**src/rtl/mac_array_ctrl.sv**
```systemverilog
// Sequencer that streams key then query vectors from a 1-cycle-latency SRAM into mac_array.
// Optional K-reuse (skip LOAD_K/GAP when keys are already resident): define MAC_ARRAY_CTRL_KREUSE_EN.
module mac_array_ctrl #(
    parameter int TOTAL_K   = 8,
    parameter int TOTAL_Q   = 8,
    parameter int BW        = 8,
    parameter int COL       = 8,
    parameter int ADDR_W    = 6,
    parameter int GAP_CYC   = 21,
    parameter int DRAIN_CYC = 21
) (
    input  logic                clk,
    input  logic                reset,
    input  logic                start,
    input  logic [ADDR_W-1:0]   k_base,
    input  logic [ADDR_W-1:0]   q_base,
`ifdef MAC_ARRAY_CTRL_KREUSE_EN
    input  logic                reuse_k,
`endif
    output logic                busy,
    output logic                done,
    output logic                mem_rd_en,
    output logic [ADDR_W-1:0]   mem_addr,
    input  logic [BW*COL-1:0]   mem_rdata,
    output logic [BW*COL-1:0]   mac_in,
    output logic [1:0]          mac_inst,
    input  logic [TOTAL_K-1:0]  mac_fifo_wr,
    output logic [7:0]          psum_cnt
);

    localparam int CNT_W = 16;
    // A zero-length gap/drain still dwells one cycle in its state.
    localparam logic [CNT_W-1:0] K_LAST     = CNT_W'(TOTAL_K - 1);
    localparam logic [CNT_W-1:0] Q_LAST     = CNT_W'(TOTAL_Q - 1);
    localparam logic [CNT_W-1:0] GAP_LAST   = CNT_W'((GAP_CYC   > 0) ? GAP_CYC   - 1 : 0);
    localparam logic [CNT_W-1:0] DRAIN_LAST = CNT_W'((DRAIN_CYC > 0) ? DRAIN_CYC - 1 : 0);

    typedef enum logic [2:0] {
        S_IDLE, S_LOAD_K, S_GAP, S_EXEC_Q, S_DRAIN, S_DONE
    } state_t;

    state_t             state_q, state_d;
    logic [CNT_W-1:0]   cnt_q, cnt_d;
    logic [ADDR_W-1:0]  k_base_q, k_base_d, q_base_q, q_base_d;
    logic [1:0]         inst_q, inst_d;
    logic [7:0]         psum_q, psum_d;
    logic               take_start, skip_k;

    assign take_start = (state_q == S_IDLE) && start;

`ifdef MAC_ARRAY_CTRL_KREUSE_EN
    logic kvalid_q, kvalid_d;
    assign skip_k   = reuse_k && kvalid_q;
    assign kvalid_d = kvalid_q || ((state_q == S_LOAD_K) && (cnt_q == K_LAST));

    always_ff @(posedge clk or posedge reset) begin
        if (reset) kvalid_q <= 1'b0;
        else       kvalid_q <= kvalid_d;
    end
`else
    assign skip_k = 1'b0;
`endif

    always_comb begin
        state_d   = state_q;
        cnt_d     = cnt_q;
        inst_d    = 2'b00;
        mem_rd_en = 1'b0;
        mem_addr  = '0;
        busy      = (state_q != S_IDLE) && (state_q != S_DONE);
        done      = (state_q == S_DONE);
        case (state_q)
            S_IDLE: begin
                if (start) begin
                    cnt_d   = '0;
                    state_d = skip_k ? S_EXEC_Q : S_LOAD_K;
                end
            end
            S_LOAD_K: begin
                mem_rd_en = 1'b1;
                mem_addr  = k_base_q + ADDR_W'(cnt_q);
                inst_d    = 2'b01;
                cnt_d     = (cnt_q == K_LAST) ? '0 : cnt_q + 1'b1;
                if (cnt_q == K_LAST) state_d = S_GAP;
            end
            S_GAP: begin
                cnt_d = (cnt_q >= GAP_LAST) ? '0 : cnt_q + 1'b1;
                if (cnt_q >= GAP_LAST) state_d = S_EXEC_Q;
            end
            S_EXEC_Q: begin
                mem_rd_en = 1'b1;
                mem_addr  = q_base_q + ADDR_W'(cnt_q);
                inst_d    = 2'b10;
                cnt_d     = (cnt_q == Q_LAST) ? '0 : cnt_q + 1'b1;
                if (cnt_q == Q_LAST) state_d = S_DRAIN;
            end
            S_DRAIN: begin
                cnt_d = (cnt_q >= DRAIN_LAST) ? '0 : cnt_q + 1'b1;
                if (cnt_q >= DRAIN_LAST) state_d = S_DONE;
            end
            S_DONE:  state_d = S_IDLE;
            default: state_d = S_IDLE;
        endcase
    end

    always_comb begin
        k_base_d = take_start ? k_base : k_base_q;
        q_base_d = take_start ? q_base : q_base_q;
        psum_d   = psum_q;
        if (take_start)
            psum_d = 8'd0;
        else if (mac_fifo_wr[TOTAL_K-1] && (psum_q != 8'hFF))
            psum_d = psum_q + 8'd1;
    end

    always_ff @(posedge clk or posedge reset) begin
        if (reset) begin
            state_q  <= S_IDLE;
            cnt_q    <= '0;
            k_base_q <= '0;
            q_base_q <= '0;
            inst_q   <= 2'b00;
            psum_q   <= 8'd0;
        end else begin
            state_q  <= state_d;
            cnt_q    <= cnt_d;
            k_base_q <= k_base_d;
            q_base_q <= q_base_d;
            inst_q   <= inst_d;
            psum_q   <= psum_d;
        end
    end

    // inst trails the read strobe by the SRAM latency so each code lines up with its vector.
    assign mac_inst = inst_q;
    assign mac_in   = (inst_q != 2'b00) ? mem_rdata : '0;
    assign psum_cnt = psum_q;

endmodule

```
**config.mk**
```make
export PLATFORM = ihp-sg13g2
export DESIGN_NAME = mac_array_ctrl
export DESIGN_NICKNAME = d
export VERILOG_FILES = /design/src/rtl/mac_array_ctrl.sv
export SDC_FILE = /design/constraint.sdc
export NUM_CORES = 1
export LEC_CHECK = 0
export BUFFER_PORTS_ARGS = -buffer_cell sg13g2_buf_2
export CORE_MARGIN = 24
export CORE_UTILIZATION = 35
export DETAILED_ROUTE_END_ITERATION = 16
export MAX_ROUTING_LAYER = Metal4
export PLACE_DENSITY = 0.64
export SYNTH_ARGS = -nofsm -noshare
export SYNTH_HDL_FRONTEND = slang
export SYNTH_SLANG_ARGS = --single-unit
```
**constraint.sdc**
```tcl
create_clock -name clk -period 1.35 [get_ports clk]
set_input_delay 0.27 -clock clk [delete_from_list [all_inputs] [get_ports clk]]
set_output_delay 0.27 -clock clk [all_outputs]
set_load 0.02 [all_outputs]
```
==> metrics.yaml, run 1 <==
place_congestion: 0.841
setup.worst_path.end: "mem_addr[3]"
rsz0062_at_grt: "yes"
syn_nets: 409
p_per_area_nw_per_um2: 380
diodes: 0
cts-root-buf: "buf_4"
syn_area_um2: 4860
fin_skew_ns: 0.00673
fmax_mhz: 570
dpl_cell_area_um2: 6740
dp_slack_ns: -0.165
switchingPower_mw: 0.489
finalHoldViolations: 0
path_max_fanout: 3
combPwrFrac_pct: 12.6
num_vias: 2849
ys_seq_area_share_pct: 41.3
syn-instance-count: 322
power_frac_seq_pct: 67.4
numPortBuffers: 162
max_stage_delay_ns: 0.25
worst_slew_pin_slew_ns: 0.283
ctsHoldBuffers: 0
taps: 0
clock_latency_ns: 0.23
cp_data_arrival_time_ns: 1.48
max_slew_margin_pct: 88.7
cp_cell_sequence: "nand3b_1 -> mux2_1 -> a221oi_1 -> nand2_2 -> and2_1 -> xor2_1 -> nor2_2 -> buf_8"
min_path_type: "in2reg"
ys_ff_latch: 41
die_x_um: 166
nNetsFinal: 643
area.growth.synth_to_final_pct: 45.8
min_period_ns: 1.75
r2r-start: "cnt_q[0]"
grt_antenna_before_repair: 0
grt_pass1_wl_mm: 21.5
fanout_violations: 0
swShare_pct: 18.2
setup_viol: 4
fillerInstances: 783
final_antenna_net_count: 0
clockBufferDepth: 2
multi_input_area_um2: 2670
path_clk_slew_ns: 0.05
p_leak_nw: 436
pin_count: 170
track_usage_pct: 9.64
cts_tree: "built"
dp_hpwl_mm: 12.7
end_kind: "output port"
wire_per_inst_um: 26.4
seqCellArea_um2: 2010
first_pass_iters: 4
grt_max_degree: 9
critPathTopFamily: "simple AND/OR/NAND/NOR gates"
num_rows: 30
cp-start-kind: "flop"
dp_cells: 541
die_h_um: 166
finalWirelength_mm: 14.8
ir_drop_mv: 8.92
cts_sinks: 41
die_area_um2: 27500
maxSlewViolCount: 0
worst_ep_required_time_ns: 1.08
r2r_slack_ns: 0.07
setup_tns_ns: -1.44
cpMaxStageDelayCell: "a221oi_1"
path_buf_inv: 1
drt_iter0_drc: 127
critPathLaunch: "state_q[2]"
instances_no_fill: 561
crit_cells: 8
total_power_mw: 2.69
drive_gt1_share_pct: 37.8
rr_worst_depth: 9
drcViolationCount: 0
worst_slack_ns: -0.403
cts-buffers-inserted: 9
violations: "negative setup slack"
synth_cell_types: 32
r2r-end: "cnt_q[13]"
grt_pass1_vias: 2905
coreArea_um2: 13300
vias_per_cell: 5.08
synth_warnings: 1
intPower_mw: 2.20
post_synth.cell_area_avg_um2: 15.1
status: "finished, violations left"
max_cap_violations: 0
start_util_pct: 36.4
power.share.clock_pct: 20.0
fin_crit_sh_pct: 130
grt_overflow: 0
htree_levels: 3
crit_type: "reg2out"
stdcell_area_um2: 7090
-- synth_stat cells (all sizes together) --
library cell	instances	area, µm²
nand3	8	72.6
and3	4	50.8
nor3	9	88.9
a221oi	3	43.5
nand3b	2	25.4
nand2	21	163
nor2	40	290
mux2	23	417
nor4	4	43.5
and2	6	54.4
nand4	2	21.8
or2	1	9.07
a21oi	9	81.6
inv	14	76.2
dfrbpq	41	2010
a21o	2	25.4
nor2b	68	621
xor2	10	145
xnor2	14	203
nand2b	3	27.2
buf	17	172
o21ai	12	109
and4	3	45.4
a22oi	6	65.1
-- worst register-to-register path: cells and delay by family, from the launching register on --
family,cells,stage delay [ns]
and+or+nand+nor,6,0.66
xor gates and xnor gates,1,0.11
DFF,1,0.21
buffers and inverters,2,0.19
-- registers in the layout, summed over array words and instances (netlist names) --
name and cells:
cnt_q 16, psum_cnt 8, mac_inst 2, state_q 3, k_base_q 6, q_base_q 6
-- metrics by stage --
| stage | hold slack [ns] | utilization, % |
|---|---|---|
| 6_report | 0.233 | 53.1 |
| 5_1_grt | 0.206 | 53.1 |
| 4_1_cts | 0.222 | 52.4 |
| 3_5_place_dp | 0.306 | 50.5 |
| 3_3_place_gp | 0.297 | 50.5 |
| 2_1_floorplan | 0.299 | - |
-- how the worst min path moves through the flow --
stage	depth (start not counted)	slack, ns	from	to
floorplan	1	0.30	k_base_q[5]	k_base_q[5]
global placement	2	0.30	psum_cnt[7]	psum_cnt[7]
detailed placement	2	0.31	psum_cnt[7]	psum_cnt[7]
CTS	2	0.22	k_base[5]	k_base_q[5]
global route	2	0.21	q_base[4]	q_base_q[4]
finish	2	0.23	k_base[2]	k_base_q[2]
-- metal layers --
metal,routed length (µm),global-route usage (%),vias to the layer above
Metal4,163,0,0
Metal2,6480,14.7,1239
Metal5,0,-,-
Metal3,8150,13.2,39
Metal1,-,-,1571
-- final cells by class --
class	instances	share of cell area [%]
Inverter	14	1.10
Clock buffer	9	1.84
Multi-Input combinational cell	250	37.6
Timing Repair Buffer	240	30.4
Clock inverter	7	0.538
Sequential cell	41	28.4
-- layout by cell type, fill, tap and decap left out, types with 8 or more instances in the layout --
cell type,synthesis,layout
buf_2,1,175
nor2b_1,67,67
buf_1,12,59
dfrbpq_1,41,38
nor2_1,40,36
mux2_1,23,23
inv_1,14,20
nand2_1,18,15
xnor2_1,14,14
o21ai_1,12,12
xor2_1,10,10
buf_4,2,9
nor3_1,8,8
a21oi_1,9,8
nand3_1,8,8
-- what timing repair did --
item                       CTS  global route
pin swaps                    4            14
hold endpoints to repair     0             0
gates resized for setup     11            19
setup buffers                5             1
setup endpoints to repair   43            52
-- power by group through the flow --
stage	clock, mW	combinational (mW)	sequential, mW
6_report	0.539	0.339	1.81
5_1_grt	0.604	0.366	1.83
4_1_cts	0.556	0.346	1.81
3_5_place_dp	0	0.346	1.83
3_3_place_gp	0	0.340	1.83
2_1_floorplan	0	0.126	1.87
-- logic make-up (layout without fill, tap and decap cells) --
logic type,Yosys count,in the layout,synth area share (%)
simple gates,171,171,31.1
flops,41,41,41.3
compound gates,32,32,6.68
buf+inv,31,270,5.11
xor+xnor,24,24,7.17
mux,23,23,8.59
(Power assumes the default switching activity.)
==> inputs of run 2 (changes only) <==
==> constraint.sdc (replaced) <==
create_clock -name clk -period 1.35 [get_ports clk]
set_input_delay 0.0675 -clock clk [delete_from_list [all_inputs] [get_ports clk]]
set_output_delay 0.0675 -clock clk [all_outputs]
set_load 0.02 [all_outputs]
==> run 2 against run 1 <==
Against the previous run:
- the run still ends with negative setup slack unresolved
- wire length shrank 1.4%
- via count shrank 1.6%
- sequential share of layout area grew 1.0 points
- die area unchanged
- flip-flop and latch count unchanged
- critical endpoint is now mem_addr[5]
- largest power group unchanged
==> metrics.yaml, run 2 (synthesized netlist as in run 1, its figures left out) <==
status: "finished, violations left"
violations: "negative setup slack"
start_util_pct: 36.4  # unchanged
p_leak_nw: 443  # +1.7%
layout_commonest_cell: "buf_2"
num_rows: 30  # unchanged
clockBufferDepth: 2  # unchanged
grt_pass1_vias: 2833  # -2.5%
clock_latency_ns: 0.23  # about the same
coreArea_um2: 13300  # unchanged
dp_slack_ns: 0.0128  # +0.177 ns
fin_skew_ns: 0.00685  # +0.000126 ns
numPortBuffers: 162  # unchanged
area.growth.synth_to_final_pct: 40.7
fanout_violations: 0  # unchanged
taps: 0  # unchanged
first_pass_iters: 4  # unchanged
die_area_um2: 27500  # unchanged
num_vias: 2802  # -1.6%
cts-buffers-inserted: 9  # unchanged
min_path_type: "in2reg"
grt_antenna_before_repair: 0  # unchanged
top_register: "cnt_q"
die_h_um: 166  # unchanged
setup_tns_ns: -1.09  # +0.354 ns
cp_data_arrival_time_ns: 1.52  # +0.04 ns
dpl_cell_area_um2: 6510  # -3.3%
path_clk_slew_ns: 0.05  # about the same
drcViolationCount: 0  # unchanged
wl_metal3_mm: 8.28  # +1.6%
dr_wl_metal4_um: 181  # +11%
vias_per_cell: 5.17  # +1.8%
grt_overflow: 0  # unchanged
largest_register_ffs: 16  # unchanged
wire_per_inst_um: 26.9  # +2.1%
path_max_fanout: 3  # unchanged
dp_hpwl_mm: 12.4  # -2.3%
grt_pass1_wl_mm: 20.9  # -2.8%
diodes: 0  # unchanged
grt_max_degree: 9  # unchanged
worst_slew_pin_slew_ns: 0.306  # +0.0235 ns
htree_levels: 3  # unchanged
rsz0062_at_grt: "yes"
cts-root-buf: "buf_4"
setup_viol: 11  # +7
final_antenna_net_count: 0  # unchanged
worst_ep_required_time_ns: 1.28  # +0.20 ns
min_period_ns: 1.59  # -0.161 ns
stdcell_area_um2: 6840  # -3.5%
place_congestion: 0.837  # -0.49%
max_slew_margin_pct: 87.8  # -0.94 points
crit_type: "reg2out"
pin_count: 170  # unchanged
finalWirelength_mm: 14.6  # -1.4%
drt_iter0_drc: 189  # +49%
final_cell_mix: "172 x buf_2, 66 x nor2b_1, 46 x buf_1"
worst_slack_ns: -0.242  # +0.161 ns
fmax_mhz: 628  # +10%
cts_tree: "built"
end_kind: "output port"
wl_metal2_mm: 6.13  # -5.4%
cp-start-kind: "flop"
nNetsFinal: 624  # -3.0%
track_usage_pct: 9.49  # -0.15 points
fin_crit_sh_pct: 118  # -12 points
drive_gt1_share_pct: 36.5  # -1.3 points
finalHoldViolations: 0  # unchanged
maxSlewViolCount: 0  # unchanged
max_cap_violations: 0  # unchanged
p_per_area_nw_per_um2: 396  # +4.2%
ir_drop_mv: 5.37  # -40%
die_x_um: 166  # unchanged
cts_sinks: 41  # unchanged
run 2: cell types whose count changed in the layout (fill, tap and decap cells not counted), moves of 2 or more:
cell	delta
nor4_1	+3
nor2_2	-3
and2_2	+2
buf_1	-13
and2_1	-2
nor2_1	+3
nand2_2	-2
nand2_1	+2
buf_2	-3
buf_8	-4
nor4_2	-3
run 2: final timing paths:
| check | startpoint | to | slack, ns | depth (start not counted) |
|---|---|---|---|---|
| max | state_q[2] | mem_addr[5] | -0.24 | 12 |
| min | k_base[1] | k_base_q[1] | 0.03 | 2 |
| min reg2reg | psum_cnt[7] | psum_cnt[7] | 0.31 | 2 |
| max in group asynchronous | reset | psum_cnt[7] | 0.77 | 4 |
| max reg2reg | state_q[2] | cnt_q[14] | -0.06 | 10 |
| min in group asynchronous | reset | cnt_q[3] | 0.12 | 2 |
run 2: cell type report:
class / instances / area, µm²
Clock inverter: 7 / 38.1
Sequential cell: 41 / 2010
Clock buffer: 9 / 131
Inverter: 14 / 76.2
Multi-Input combinational cell: 250 / 2620
Timing Repair Buffer: 221 / 1960
Fill cell: 813 / 6500
run 2: routing by layer:
| layer | part of all wire [%] | GRT usage (%) |
|---|---|---|
| Metal4 | 1.2 | 0 |
| Metal3 | 57 | 13.8 |
| Metal2 | 42 | 13.5 |
| Metal5 | 0 | - |
run 2: where the power goes:
part,internal (mW),total (mW),switching [mW]
combinational,0.191,0.339,0.148
clock,0.261,0.557,0.296
sequential,1.75,1.81,0.0641
run 2: critical path, cell delays in order (launching register included):
cell and delay (ns):
dfrbpq_2 0.19, buf_1 0.07, inv_1 0.07, nand2_2 0.04, inv_1 0.04, a221oi_1 0.20
nor3_1 0.08, a221oi_1 0.16, a21oi_2 0.11, buf_1 0.08, a22oi_1 0.08, o21ai_1 0.06
buf_2 0.11
run 2: what timing repair did:
action / in CTS / in global routing
pin swaps: 9 / 2
hold endpoints to repair: 0 / 1
setup endpoints to repair: 4 / 14
hold buffers: 0 / 1
gates resized for setup: 10 / 5
setup buffers: 7 / 4
run 2: through the flow:
stage          util (%)  cells  total power [mW]  hold slack, ns
2_1_floorplan         -    322              2.00           0.187
3_5_place_dp       48.8    514              2.17           0.261
4_1_cts            50.7    537              2.73          0.0145
5_1_grt            51.3    542              2.82        0.000604
3_3_place_gp       48.8    514              2.16           0.259
6_report           51.3    542              2.71          0.0273
==> inputs of run 3 (changes only) <==
--- a/config.mk
+++ b/config.mk
@@ -14,3 +14,4 @@
 export SYNTH_ARGS = -nofsm -noshare
 export SYNTH_HDL_FRONTEND = slang
 export SYNTH_SLANG_ARGS = --single-unit
+export TNS_END_PERCENT = 30
==> run 3 against run 2 <==
Against the previous run:
- the flow still finishes with violations (negative setup slack)
- sequential share of layout area shrank 0.086 points
- final area grew 0.29%
- first-iteration DRC count grew 0.53%
- largest power group unchanged
==> metrics.yaml, run 3 (synthesized netlist as in run 1, its figures left out) <==
path_max_fanout: 3  # unchanged
max_stage_delay_ns: 0.21  # about the same
r2r-start: "cnt_q[0]"
largest_register_ffs: 16  # unchanged
numPortBuffers: 162  # unchanged
rsz0062_at_grt: "yes"
drt_iter0_drc: 190  # +0.53%
taps: 0  # unchanged
pin_count: 170  # unchanged
max_cap_violations: 0  # unchanged
final_antenna_net_count: 0  # unchanged
fanout_violations: 0  # unchanged
grt_pass1_vias: 2841  # +0.28%
dpl_cell_area_um2: 6510  # unchanged
nNetsFinal: 622  # -0.32%
coreArea_um2: 13300  # unchanged
start_util_pct: 36.4  # unchanged
die_h_um: 166  # unchanged
critPathTopFamily: "simple AND/OR/NAND/NOR gates"
htree_levels: 3  # unchanged
fin_crit_sh_pct: 116  # -2.3 points
drcViolationCount: 0  # unchanged
final_cell_mix: "172 x buf_2, 66 x nor2b_1, 42 x buf_1"
min_path_type: "in2reg"
clock_latency_ns: 0.23  # about the same
wire_per_inst_um: 27.0  # +0.19%
place_congestion: 0.837  # unchanged
grt_pass1_wl_mm: 20.9  # +0.28%
path_clk_slew_ns: 0.05  # about the same
min_period_ns: 1.56  # -0.0315 ns
status: "finished, violations left"
p_leak_nw: 444  # +0.21%
violations: "negative setup slack"
hold_depth: 2  # unchanged
setup_viol: 4  # -7
cts-buffers-inserted: 9  # unchanged
crit_type: "reg2out"
num_rows: 30  # unchanged
area.growth.synth_to_final_pct: 41.1
cpMaxStageDelayCell: "a221oi_1"
holdWs_ns: 0.0275  # +0.000142 ns
num_vias: 2786  # -0.57%
maxSlewViolCount: 0  # unchanged
worst_slew_pin_slew_ns: 0.315  # +0.00827 ns
clockBufferDepth: 2  # unchanged
finalHoldViolations: 0  # unchanged
finalWirelength_mm: 14.6  # -0.18%
dp_hpwl_mm: 12.4  # unchanged
min_to: "q_base_q[0]"
first_pass_iters: 4  # unchanged
worst_slack_ns: -0.210  # +0.0315 ns
layout_commonest_cell: "buf_2"
cts-root-buf: "buf_4"
track_usage_pct: 9.51  # +0.019 points
r2r_slack_ns: 0.01  # +0.07 ns
dp_slack_ns: 0.0128  # unchanged
cp_data_arrival_time_ns: 1.49  # -0.03 ns
cp-start-kind: "flop"
path_buf_inv: 1  # -4
top_register: "cnt_q"
end_kind: "output port"
grt_antenna_before_repair: 0  # unchanged
p_per_area_nw_per_um2: 395  # -0.24%
die_x_um: 166  # unchanged
diodes: 0  # unchanged
worst_ep_required_time_ns: 1.28  # about the same
stdcell_area_um2: 6860  # +0.29%
grt_overflow: 0  # unchanged
max_slew_margin_pct: 87.5  # -0.33 points
cts_tree: "built"
vias_per_cell: 5.16  # -0.20%
total_power_mw: 2.71  # about the same
fin_skew_ns: 0.00651  # -0.000341 ns
hold_start: "q_base[0]"
cp_cell_sequence: "nand3b_1 -> mux2_1 -> a221oi_1 -> nand2_1 -> and2_2 -> xor2_1 -> nor2_1 -> buf_2"
grt_max_degree: 9  # unchanged
drive_gt1_share_pct: 37.2  # +0.69 points
die_area_um2: 27500  # unchanged
cts_sinks: 41  # unchanged
rr_worst_depth: 10  # unchanged
fmax_mhz: 641  # +2.0%
r2r-end: "cnt_q[13]"
ir_drop_mv: 5.46  # +1.6%
run 3: cell count changes in the layout (fill, tap and decap cells not counted), sizes merged:
cell | previous run | this run
buf | 229 | 227
run 3: final cells by class:
cell class | count | area [µm²]
fillers | 803 | 6480
clock buffers | 9 | 131
inverters | 14 | 76.2
repair buffers | 219 | 1970
clock inverters | 7 | 38.1
multi-input cells | 250 | 2630
flip-flops and latches | 41 | 2010
run 3: stage by stage:
stage / instances / util [%] / setup TNS (ns)
final: 540 / 51.4 / -0.640
after floorplan: 322 / - / 0
after detailed placement: 514 / 48.8 / 0
after global routing: 540 / 51.4 / -1.67
after global placement: 514 / 48.8 / 0
after CTS: 535 / 50.6 / -0.655
run 3: worst max path at each step:
stage / start / end / slack, ns / cells after the start
after floorplan: cnt_q[0] / cnt_q[15] / 0.02 / 8
after global placement: cnt_q[0] / cnt_q[15] / 0.05 / 7
after detailed placement: cnt_q[0] / mem_addr[5] / 0.01 / 9
after CTS: state_q[2] / mem_addr[3] / -0.21 / 8
after global routing: state_q[2] / mem_addr[3] / -0.36 / 8
final: state_q[2] / mem_addr[3] / -0.21 / 8
run 3: metal layers:
| metal | GRT usage [%] | vias up | routed length, µm |
|---|---|---|---|
| Metal4 | 0 | 0 | 144 |
| Metal5 | - | - | 0 |
| Metal1 | - | 1528 | - |
| Metal2 | 13.5 | 1230 | 6170 |
| Metal3 | 13.8 | 28 | 8240 |
run 3: worst reg2reg max path, stage delays in order, from the launching register on:
cell and delay, ns:
dfrbpq_2 0.21, buf_8 0.08, buf_8 0.06, and3_2 0.14, and4_2 0.19, nand2_2 0.07, nor3_2 0.09, buf_2 0.11
nand3_1 0.10, xor2_1 0.12, nor2_1 0.05
run 3: repair_timing:
action | 4_1_cts | 5_1_grt
cloned | 0 | 0
resized for setup | 10 | 10
setup buffers | 5 | 4
pin swaps | 8 | 6
hold buffers | 0 | 1
endpoints found under the setup margin | 4 | 14
hold endpoints to repair | 0 | 1
run 3: power by group:
| part | switching [mW] | internal (mW) |
|---|---|---|
| Combinational | 0.148 | 0.191 |
| Sequential | 0.0641 | 1.75 |
| Clock | 0.297 | 0.261 |
